==> config.mk <==
export PLATFORM = ihp-sg13g2
export DESIGN_NAME = alu_uart_interface_flat
export DESIGN_NICKNAME = d
export VERILOG_FILES = /design/src/rtl/alu_uart_interface_if.sv /design/src/rtl/alu_uart_interface.sv /design/src/flat_wrapper.sv
export SDC_FILE = /design/constraint.sdc
export NUM_CORES = 1
export LEC_CHECK = 0
export ABC_CLOCK_PERIOD_IN_PS = 1400
export BUFFER_PORTS_ARGS = -buffer_cell sg13g2_buf_4
export CAP_MARGIN = 20
export CORE_ASPECT_RATIO = 1.5
export CORE_MARGIN = 25
export CORE_UTILIZATION = 55
export DETAILED_ROUTE_END_ITERATION = 6
export PLACE_DENSITY = 0.81
export SYNTH_ARGS = -nofsm -noshare
export SYNTH_HDL_FRONTEND = slang
export SYNTH_SLANG_ARGS = --single-unit
==> constraint.sdc <==
create_clock -name clk -period 1.4 [get_ports clk]
set_input_delay 0.28 -clock clk [delete_from_list [all_inputs] [get_ports clk]]
set_output_delay 0.28 -clock clk [all_outputs]
set_load 0.005 [all_outputs]
==> src/rtl/alu_uart_interface_if.sv <==
// Bus between the UART byte stream, the ALU and the transmitter. The slave side is the sequencer.
// The master side drives the receive, ALU and tx-done inputs and observes the operands and tx controls.
interface alu_uart_interface_if #(
  parameter int DATA_WIDTH = 8,
  parameter int OP_WIDTH   = 6
);
  logic [DATA_WIDTH-1:0] i_rx_data;
  logic                  i_rx_done;
  logic [DATA_WIDTH-1:0] i_alu_result;
  logic                  i_tx_done;
  logic [DATA_WIDTH-1:0] o_data_a;
  logic [DATA_WIDTH-1:0] o_data_b;
  logic [OP_WIDTH-1:0]   o_opcode;
  logic [DATA_WIDTH-1:0] o_tx_data;
  logic                  o_tx_start;
  logic                  o_busy;
  logic                  o_timeout;

  modport master (
    output i_rx_data, i_rx_done, i_alu_result, i_tx_done,
    input  o_data_a, o_data_b, o_opcode, o_tx_data, o_tx_start, o_busy, o_timeout
  );

  modport slave (
    input  i_rx_data, i_rx_done, i_alu_result, i_tx_done,
    output o_data_a, o_data_b, o_opcode, o_tx_data, o_tx_start, o_busy, o_timeout
  );
endinterface

==> src/rtl/alu_uart_interface.sv <==
// Collects A, B, opcode bytes, feeds the ALU, then launches uart_tx 2 clocks after the opcode byte.
// No backpressure: bytes arriving while busy are dropped; an inter-byte gap timeout discards partial sequences.
module alu_uart_interface #(
  parameter int DATA_WIDTH     = 8,
  parameter int OP_WIDTH       = 6,
  parameter int TIMEOUT_CYCLES = 260400
) (
  input  logic                 clk,
  input  logic                 reset,
  alu_uart_interface_if.slave  bus
);
  localparam int CW = $clog2(TIMEOUT_CYCLES + 1);
  localparam logic [CW-1:0] CNT_LAST = CW'(TIMEOUT_CYCLES - 1);

  typedef enum logic [2:0] {WAIT_A, WAIT_B, WAIT_OP, EXEC, WAIT_TX} state_t;

  state_t                state_q, state_d;
  logic [CW-1:0]         cnt_q, cnt_d;
  logic [DATA_WIDTH-1:0] data_a_q, data_a_d;
  logic [DATA_WIDTH-1:0] data_b_q, data_b_d;
  logic [OP_WIDTH-1:0]   opcode_q, opcode_d;
  logic [DATA_WIDTH-1:0] tx_data_q, tx_data_d;
  logic                  tx_start_q, tx_start_d;
  logic                  busy_q, busy_d;
  logic                  timeout_q, timeout_d;
  logic                  gap_expired;

  assign gap_expired = (cnt_q == CNT_LAST);

  always_comb begin
    state_d    = state_q;
    cnt_d      = '0;
    data_a_d   = data_a_q;
    data_b_d   = data_b_q;
    opcode_d   = opcode_q;
    tx_data_d  = tx_data_q;
    tx_start_d = 1'b0;
    busy_d     = busy_q;
    timeout_d  = 1'b0;
    case (state_q)
      WAIT_A: begin
        if (bus.i_rx_done) begin
          data_a_d = bus.i_rx_data;
          state_d  = WAIT_B;
        end
      end
      WAIT_B: begin
        if (bus.i_rx_done) begin
          data_b_d = bus.i_rx_data;
          state_d  = WAIT_OP;
        end else if (gap_expired) begin
          timeout_d = 1'b1;
          state_d   = WAIT_A;
        end else begin
          cnt_d = cnt_q + CW'(1);
        end
      end
      WAIT_OP: begin
        // A byte arriving on the expiry cycle still wins over the timeout.
        if (bus.i_rx_done) begin
          opcode_d = bus.i_rx_data[OP_WIDTH-1:0];
          busy_d   = 1'b1;
          state_d  = EXEC;
        end else if (gap_expired) begin
          timeout_d = 1'b1;
          state_d   = WAIT_A;
        end else begin
          cnt_d = cnt_q + CW'(1);
        end
      end
      EXEC: begin
        tx_data_d  = bus.i_alu_result;
        tx_start_d = 1'b1;
        state_d    = WAIT_TX;
      end
      WAIT_TX: begin
        if (bus.i_tx_done) begin
          busy_d  = 1'b0;
          state_d = WAIT_A;
        end
      end
      default: begin
        busy_d  = 1'b0;
        state_d = WAIT_A;
      end
    endcase
  end

  always_ff @(posedge clk) begin
    if (reset) begin
      state_q    <= WAIT_A;
      cnt_q      <= '0;
      data_a_q   <= '0;
      data_b_q   <= '0;
      opcode_q   <= '0;
      tx_data_q  <= '0;
      tx_start_q <= 1'b0;
      busy_q     <= 1'b0;
      timeout_q  <= 1'b0;
    end else begin
      state_q    <= state_d;
      cnt_q      <= cnt_d;
      data_a_q   <= data_a_d;
      data_b_q   <= data_b_d;
      opcode_q   <= opcode_d;
      tx_data_q  <= tx_data_d;
      tx_start_q <= tx_start_d;
      busy_q     <= busy_d;
      timeout_q  <= timeout_d;
    end
  end

  assign bus.o_data_a   = data_a_q;
  assign bus.o_data_b   = data_b_q;
  assign bus.o_opcode   = opcode_q;
  assign bus.o_tx_data  = tx_data_q;
  assign bus.o_tx_start = tx_start_q;
  assign bus.o_busy     = busy_q;
  assign bus.o_timeout  = timeout_q;
endmodule
==> src/flat_wrapper.sv <==
// flat-port wrapper written by rule: the top's interface ports become plain ports
module alu_uart_interface_flat 
#(
  parameter int DATA_WIDTH     = 8,
  parameter int OP_WIDTH       = 6,
  parameter int TIMEOUT_CYCLES = 260400
)
  (clk, reset, bus_i_rx_data, bus_i_rx_done, bus_i_alu_result, bus_i_tx_done, bus_o_data_a, bus_o_data_b, bus_o_opcode, bus_o_tx_data, bus_o_tx_start, bus_o_busy, bus_o_timeout);
  alu_uart_interface_if #(.DATA_WIDTH(DATA_WIDTH), .OP_WIDTH(OP_WIDTH)) bus_i ();
  input  logic clk;
  input  logic reset;
  input wire logic [$bits(bus_i.i_rx_data)-1:0] bus_i_rx_data;
  input wire logic [$bits(bus_i.i_rx_done)-1:0] bus_i_rx_done;
  input wire logic [$bits(bus_i.i_alu_result)-1:0] bus_i_alu_result;
  input wire logic [$bits(bus_i.i_tx_done)-1:0] bus_i_tx_done;
  output wire logic [$bits(bus_i.o_data_a)-1:0] bus_o_data_a;
  output wire logic [$bits(bus_i.o_data_b)-1:0] bus_o_data_b;
  output wire logic [$bits(bus_i.o_opcode)-1:0] bus_o_opcode;
  output wire logic [$bits(bus_i.o_tx_data)-1:0] bus_o_tx_data;
  output wire logic [$bits(bus_i.o_tx_start)-1:0] bus_o_tx_start;
  output wire logic [$bits(bus_i.o_busy)-1:0] bus_o_busy;
  output wire logic [$bits(bus_i.o_timeout)-1:0] bus_o_timeout;
  assign bus_i.i_rx_data = bus_i_rx_data;
  assign bus_i.i_rx_done = bus_i_rx_done;
  assign bus_i.i_alu_result = bus_i_alu_result;
  assign bus_i.i_tx_done = bus_i_tx_done;
  assign bus_o_data_a = bus_i.o_data_a;
  assign bus_o_data_b = bus_i.o_data_b;
  assign bus_o_opcode = bus_i.o_opcode;
  assign bus_o_tx_data = bus_i.o_tx_data;
  assign bus_o_tx_start = bus_i.o_tx_start;
  assign bus_o_busy = bus_i.o_busy;
  assign bus_o_timeout = bus_i.o_timeout;
  alu_uart_interface #(.DATA_WIDTH(DATA_WIDTH), .OP_WIDTH(OP_WIDTH), .TIMEOUT_CYCLES(TIMEOUT_CYCLES)) u_core (.clk(clk), .reset(reset), .bus(bus_i));
endmodule
==> results of run 1 <==
-- through the flow --
| stage | area [um^2] | cells |
|---|---|---|
| 6_report | 5860 | 376 |
| 5_1_grt | 5860 | 376 |
| 4_1_cts | 5860 | 376 |
| 3_5_place_dp | 5710 | 365 |
| 3_3_place_gp | 5710 | 365 |
| 2_1_floorplan | 4950 | 308 |
-- worst max-delay path by stage --
stage / endpoint / slack (ps)
floorplan: u_core.cnt_q[17] / 250
global placement: u_core.cnt_q[5] / 180
detailed placement: u_core.cnt_q[13] / 150
CTS: u_core.cnt_q[13] / 130
global route: u_core.cnt_q[13] / 40
finish: u_core.cnt_q[13] / 130
-- power by group --
part           total (mW)  internal [mW]  switching, mW
clock               0.554          0.241          0.312
sequential           2.14           2.13         0.0172
combinational       0.196          0.103         0.0929
-- cell type report --
type | instances | area [um^2]
clock buffer | 9 | 131
clock inverter | 2 | 10.9
fill | 402 | 2250
inverter | 4 | 21.8
multi-input combinational | 184 | 1780
sequential | 54 | 2650
tie | 54 | 392
timing repair buffer | 69 | 878
-- worst reg2reg max path: cells and delay by family, from the launching register on --
| family | cells | stage delay [ps] |
|---|---|---|
| simple gates | 2 | 420 |
| flops | 1 | 260 |
| compound gates | 2 | 250 |
| buf+inv | 1 | 210 |
-- sequential cells by signal, indices dropped and copies added, names as in the netlist --
register	count
u_core.bus.o_timeout	1
u_core.bus.o_data_b	8
u_core.cnt_q	18
u_core.bus.o_opcode	6
u_core.state_q	3
u_core.bus.o_busy	1
u_core.bus.o_data_a	8
u_core.bus.o_tx_start	1
u_core.bus.o_tx_data	8
-- layer usage --
layer	vias to the layer above	global-route usage, %	share of wire, %
Metal1	1095	-	-
Metal5	-	0	0
Metal3	30	7.32	37
Metal2	875	17.2	61
Metal4	0	0	1.6
-- cells in the mapped netlist --
cell type	number	area (um^2)
nand4_1	7	76.2
dfrbpq_1	54	2650
nor4_2	1	21.8
inv_1	4	21.8
and3_1	2	25.4
buf_2	1	9.07
nand3_1	13	118
nor2_1	18	131
or2_1	1	9.07
buf_8	1	23.6
nor2b_1	15	136
mux2_1	8	145
tiehi	1	7.26
o21ai_1	10	90.7
or3_1	4	50.8
a21oi_2	1	14.5
buf_4	1	14.5
nand2_1	41	298
xnor2_1	8	116
or4_1	1	14.5
and4_1	2	29.0
nand2b_1	8	72.6
nor3_1	6	54.4
xor2_1	4	58.1
nand3b_1	2	25.4
and2_1	1	9.07
a21oi_1	31	281
buf_1	9	65.3
-- cell families (layout without fill, tap and decap cells) --
family / Yosys count / count (layout)
other: 1 / 54
multiplexers: 8 / 8
XOR/XNOR: 12 / 12
AND/OR/NAND/NOR: 122 / 122
buffers and inverters: 16 / 84
AO/OA/AOI/OAI: 42 / 42
flip-flops: 54 / 54
==> out/metrics.csv, run 1 <==
metric,value,unit
#FFs+latches synth,54,
HP Class,input port to register,
setup TNS,0,ps
post-DP HPWL,6850,um
global-route wire length before repair,12900,um
tapcell count,0,
Mapped Area,4560,um^2
critical path type,register to register,
final worst slack,130,ps
CTS tree,built,
Syn Inst Count,255,
worst slew pin tran,223,ps
buffer count from post-CTS setup fixing,0,
fraction of layout cells with a size suffix above 1,16.8,%
Setup crit end kind,register,
# H-tree levels,3,
Power Density,494,nW/um^2
fraction of the yosys area taken by sequential cells,58.0,%
largest family of logic cells by synthesized area,simple AND/OR/NAND/NOR gates,
hold endpoint,u_core.bus.o_tx_data[1],
max-fanout violation count,0,
Cell Rows,29,
I/O pin count,53,
Leak,166,nW
"antenna viol nets, final",0,
Worst slew margin,91.1,%
hold path startpoint,bus_i_alu_result[1],
Max Clock Freq,0.788,GHz
Worst EP required,1510,ps
RR Endpoint,u_core.cnt_q[13],
die height,162,um
Clock transition at path regs,50,ps
Pwr Total,2.89,mW
Crit path depth,5,
Metal4 Wirelength,135,um
RSZ-0062 raised after global routing,false,
vias in the first global route,1994,
post-cts repair resize count,0,
residual DRC count,0,
compound-cell area share of the yosys netlist,8.47,%
CP Buf/Inv Count,1,
hold path depth,3,
status,"complete, no violations",
r2r worst-path depth,5,
DP Worst Slack,151,ps
Initial DRC Count,114,
Core Area,8100,um^2
hold_ws,220,ps
crit path time final,1270,ps
"commonest non-fill, non-tap cell in the layout",buf_4,
DIE AREA,20100,um^2
final core utilization,72.3,%
most frequent cells in the layout,"buf_4, dfrbpq_1, tiehi",
area grow syn2layout,28.3,%
initial antenna violation count,0,
crit-path max FO,7,
FF-to-FF setup slack,130,ps
Routed WL,8280,um
Max stage delay on crit path,260,ps
CP max stage cell,dfrbpq_1,
DR pass1 iterations,4,
XOR/XNOR share of the synthesized area,3.82,%
critical path arrival,1380,ps
Worst R2R Start,u_core.cnt_q[11],
Routed WL per cell,22.0,um
WL Metal3,3070,um
Top delay family on crit path,simple AND/OR/NAND/NOR gates,
RD Place Congestion,0.513,
# port buffers,52,
Antenna diodes,0,
fraction of the mapped netlist area in simple logic gates,23.5,%
mux contribution to synthesized area,3.18,%
maximum vdd drop,4.06,mV
CTS Buf Count,9,
CTS Sinks,54,
Root Driver,buf_4,
routed vias,2000,
CTS Hold Buffers Added,0,
Worst Setup SP,u_core.cnt_q[11],
via/cell ratio,5.32,
Unique masters post-synth,28,
deepest clock path buffer count,2,
Startpoint Class,register,
Tot GR Track Use,5.82,%
crit-path cells,"and4_1, nand4_1, o21ai_1, buf_1, a21oi_1",
fin crit share,90.7,%
Clock Latency Late Sink,230,ps
largest net degree at the start of global routing,9,
maxcap violations,0,
initial core utilization,56.3,%
Die Span X,124,um
YS warnings,1,
syn avg cell area,17.9,um^2
GRT overflow,0,
Pins Over Slew Limit,0,
final layout net count,396,
Final Skew,3.51,ps
Final Hold Fails,0,
Setup-failing EPs final,0,
DRT Metal2 WL,5070,um
(Power assumes the default switching activity.)
==> inputs of run 2 (changes only) <==
REMOVE_ABC_BUFFERS = 1   (was not set)
==> run 2 against run 1 <==
  * Wire length increased by 0.98%
  * Largest cell class unchanged
  * Non-clock buffer count unchanged
  * Die area unchanged
  * Largest power group unchanged
  * Maximum frequency increased by 1.5%
  * First-iteration DRC count increased by 23%
  * Clock power increased by 2%
  * Global-route usage about the same
==> out/metrics.csv, run 2 (synthesis gave the netlist of run 1 again) <==
metric,value,unit
I/O pin count,53,
final worst slack,149,ps
CTS tree,built,
critical path type,register to register,
area grow syn2layout,28.3,%
critical path arrival,1370,ps
crit-path max FO,8,
placed insts,365,
Antenna diodes,0,
largest net degree at the start of global routing,9,
routed vias,2013,
"commonest non-fill, non-tap cell in the layout",buf_4,
hold path startpoint,reset,
Psw,0.435,mW
Gate power share,6.8,%
Root Driver,buf_4,
worst slew pin tran,249,ps
DR pass1 iterations,4,
CTS Hold Buffers Added,0,
vias in the first global route,2020,
hold path depth,2,
Setup crit end kind,register,
"Cell Count, Final, Fillers Out",376,
fraction of layout cells with a size suffix above 1,16.8,%
Routed WL,8360,um
share of power burned in registers,73.7,%
Worst R2R Start,u_core.cnt_q[11],
post-DP HPWL,6720,um
DP Worst Slack,168,ps
Clock Latency Late Sink,240,ps
DIE AREA,20100,um^2
max reg flops,18,
maxcap violations,0,
initial core utilization,56.3,%
via/cell ratio,5.35,
residual DRC count,0,
hold endpoint,u_core.bus.o_tx_data[4],
post-cts repair resize count,0,
Pins Over Slew Limit,0,
tapcell count,0,
Worst EP required,1510,ps
max-fanout violation count,0,
Power Density,496,nW/um^2
Cell Rows,29,
sw frac,15.0,%
buffer count from post-CTS setup fixing,0,
Max Clock Freq,0.800,GHz
"antenna viol nets, final",0,
clock network power share,19.5,%
Routed WL per cell,22.2,um
Core Area,8100,um^2
RR Endpoint,u_core.cnt_q[4],
Die Span X,124,um
final layout net count,396,
die height,162,um
RD Place Congestion,0.522,
Worst slew margin,90.1,%
setup TNS,0,ps
Initial DRC Count,140,
maximum vdd drop,2.79,mV
Internal,2.47,mW
initial antenna violation count,0,
global-route wire length before repair,13100,um
Startpoint Class,register,
Final Hold Fails,0,
most frequent cells in the layout,"buf_4, dfrbpq_1, tiehi",
Tot GR Track Use,5.87,%
CTS Buf Count,9,
# H-tree levels,3,
CTS Sinks,54,
Setup-failing EPs final,0,
largest reg by FF count,u_core.cnt_q,
r2r worst-path depth,5,
Leak,172,nW
crit path time final,1250,ps
Final Skew,4.43,ps
RSZ-0062 raised after global routing,false,
FF-to-FF setup slack,150,ps
deepest clock path buffer count,2,
fin crit share,89.3,%
status,"complete, no violations",
# port buffers,52,
GRT overflow,0,
HP Class,input port to register,
Clock transition at path regs,50,ps
run 2: layout make-up:
type                            count  area (um^2)
Timing Repair Buffer               69          878
Tie cell                           54          392
Inverter                            4         21.8
Clock inverter                      2         10.9
Clock buffer                        9          131
Multi-Input combinational cell    184         1780
Sequential cell                    54         2650
Fill cell                         377         2250
run 2: worst max-delay path by stage:
| stage | start | end | slack, ps | cells past startpoint |
|---|---|---|---|---|
| 5_1_grt | u_core.cnt_q[11] | u_core.cnt_q[11] | 40 | 5 |
| 2_1_floorplan | u_core.cnt_q[11] | u_core.cnt_q[10] | 180 | 4 |
| 4_1_cts | u_core.cnt_q[11] | u_core.cnt_q[4] | 150 | 5 |
| 3_3_place_gp | u_core.cnt_q[11] | u_core.cnt_q[11] | 220 | 5 |
| 6_report | u_core.cnt_q[11] | u_core.cnt_q[4] | 150 | 5 |
| 3_5_place_dp | u_core.cnt_q[11] | u_core.cnt_q[4] | 170 | 5 |
run 2: metal layers:
layer   track usage (%)  up-vias  share of wire [%]  wire, um
Metal2             17.8      879                 63      5270
Metal3             7.02       43                 35      2930
Metal4                0        0                1.8       150
Metal5                0        -                  0         0
Metal1                -     1091                  -         -
run 2: stage by stage:
step	hold WS (ps)	total power, mW	utilization (%)	instance area [um^2]
2_1_floorplan	272	2.26	-	4840
3_3_place_gp	287	2.36	70.5	5710
3_5_place_dp	293	2.37	70.5	5710
4_1_cts	176	2.92	72.3	5860
5_1_grt	167	2.99	72.3	5860
6_report	185	2.91	72.3	5860
run 2: power groups by stage:
stage	Combinational, mW	Sequential [mW]	Clock (mW)
global placement	0.192	2.17	0
CTS	0.196	2.14	0.580
global route	0.218	2.14	0.624
detailed placement	0.195	2.17	0
finish	0.197	2.14	0.566
floorplan	0.0865	2.17	0
run 2: critical path: stages (launching register included):
cell      delay (ps)
dfrbpq_1         260
and4_1           260
nand4_1          170
o21ai_1          170
buf_1            200
nor2_1            80
==> inputs of run 3 (changes only) <==
--- a/config.mk
+++ b/config.mk
@@ -9,9 +9,11 @@
 export BUFFER_PORTS_ARGS = -buffer_cell sg13g2_buf_4
 export CAP_MARGIN = 20
-export CORE_ASPECT_RATIO = 1.5
+export CELL_PAD_IN_SITES_DETAIL_PLACEMENT = 0
+export CELL_PAD_IN_SITES_GLOBAL_PLACEMENT = 1
+export CORE_ASPECT_RATIO = 0.9
 export CORE_MARGIN = 25
-export CORE_UTILIZATION = 55
+export CORE_UTILIZATION = 44
 export DETAILED_ROUTE_END_ITERATION = 6
-export PLACE_DENSITY = 0.81
+export PLACE_DENSITY_LB_ADDON = 0.1
 export REMOVE_ABC_BUFFERS = 1
 export SYNTH_ARGS = -nofsm -noshare
==> constraint.sdc (replaced) <==
create_clock -name clk -period 1.4 [get_ports clk]
set_input_delay 0.07 -clock clk [delete_from_list [all_inputs] [get_ports clk]]
set_output_delay 0.07 -clock clk [all_outputs]
set_load 0.005 [all_outputs]
==> run 3 against run 2 <==
  * Setup slack worse by 1.5 ps
  * Cell count increased by 4.0%
  * Maximum frequency shrank 0.12%
  * Clock skew is 1.2 ps higher
  * Combinational power increased by 13%
  * Design area up 4.5%
  * Register-to-register slack about the same
  * Largest cell class unchanged
  * Core utilization down 11 points
  * Sequential share of layout area fell by 2.0 points
==> out/metrics.csv, run 3 (synthesis gave the netlist of run 1 again) <==
metric,value,unit
status,"complete, no violations",
initial core utilization,45.3,%
routed vias,2016,
final core utilization,60.8,%
via/cell ratio,5.16,
Finished Cell Area,6120,um^2
CTS Sinks,54,
Startpoint Class,register,
fraction of layout cells with a size suffix above 1,17.1,%
largest reg by FF count,u_core.cnt_q,
HP Class,input port to register,
crit-path max FO,8,
Root Driver,buf_4,
DR pass1 iterations,5,
Antenna diodes,0,
Routed WL,8490,um
Cell Rows,25,
die height,147,um
CTS tree,built,
Routed WL per cell,21.7,um
RSZ-0062 raised after global routing,false,
Initial DRC Count,74,
GRT overflow,0,
setup TNS,0,ps
max-fanout violation count,0,
Clock Latency Late Sink,240,ps
"antenna viol nets, final",0,
most frequent cells in the layout,"buf_4, dfrbpq_1, tiehi",
crit path time final,1250,ps
Final Hold Fails,0,
final layout net count,411,
# H-tree levels,3,
initial antenna violation count,0,
tapcell count,0,
Clock transition at path regs,50,ps
Pwr Total,2.94,mW
Setup crit end kind,register,
I/O pin count,53,
Max Clock Freq,0.799,GHz
Worst EP required,1520,ps
Pins Over Slew Limit,0,
Power Density,480,nW/um^2
maximum vdd drop,12.1,mV
RD Place Congestion,0.531,
max reg flops,18,
critical path arrival,1370,ps
Setup-failing EPs final,0,
buffer count from post-CTS setup fixing,0,
fin crit share,89.4,%
deepest clock path buffer count,2,
maxcap violations,0,
Placement Cell Area,5710,um^2
Tot GR Track Use,5.36,%
Leak,277,nW
worst slew pin tran,260,ps
Die Span X,157,um
DIE AREA,23100,um^2
CTS Buf Count,9,
"commonest non-fill, non-tap cell in the layout",buf_4,
residual DRC count,0,
global-route wire length before repair,13700,um
critical path type,register to register,
Worst slew margin,89.6,%
Core Area,10100,um^2
vias in the first global route,2246,
# port buffers,52,
Final Skew,5.61,ps
largest net degree at the start of global routing,9,
area grow syn2layout,34.1,%
post-DP HPWL,6610,um
==> run 3: metal layers <==
| layer | track usage (%) | routed length [um] | part of all wire [%] | up-vias |
|---|---|---|---|---|
| Metal1 | - | - | - | 1125 |
| Metal2 | 12.5 | 4470 | 53 | 881 |
| Metal3 | 9.24 | 3990 | 47 | 10 |
| Metal4 | 0 | 29 | 0.34 | 0 |
| Metal5 | 0 | 0 | 0 | - |
==> run 3: worst max-delay path: stages, from the launching register on <==
cell	delay (ps)
dfrbpq_1	260
nor2b_2	190
and2_2	190
nand2_1	70
a21oi_1	60
dlygate4sd3_1	370
==> run 3: power by group <==
group	total, mW	internal, mW	switching [mW]
Sequential	2.14	2.13	0.0169
Combinational	0.223	0.127	0.0967
Clock	0.574	0.242	0.332
Total	2.94	2.49	0.446
==> run 3: repair_timing <==
item / CTS / global route
endpoints found under the setup margin: 0 / 2
resized for setup: 0 / 4
hold buffers: 14 / 2
hold endpoints to repair: 14 / 2
==> run 3: worst paths after layout <==
path,start,cells after the start,slack (ps),endpoint
max reg2reg,u_core.state_q[1],5,150,u_core.bus.o_tx_data[3]
min reg2reg,u_core.bus.o_tx_data[6],2,300,u_core.bus.o_tx_data[6]
max,u_core.state_q[1],5,150,u_core.bus.o_tx_data[3]
min,bus_i_rx_data[7],3,20,u_core.bus.o_data_a[7]
==> run 3: through the flow <==
step / worst slack (ps) / cells / hold WS (ps)
floorplan: 183 / 296 / 123
global placement: 194 / 364 / 221
detailed placement: 136 / 364 / 224
CTS: 54.1 / 389 / 1.76
global route: 45.2 / 391 / 1.65
finish: 148 / 391 / 15.1
==> run 3: layout make-up <==
cell class	count	area, um^2
clock inverter	2	10.9
timing repair buffer	84	1130
tie	54	392
fill	546	3950
sequential	54	2650
inverter	4	21.8
clock buffer	9	131
multi-input combinational	184	1790
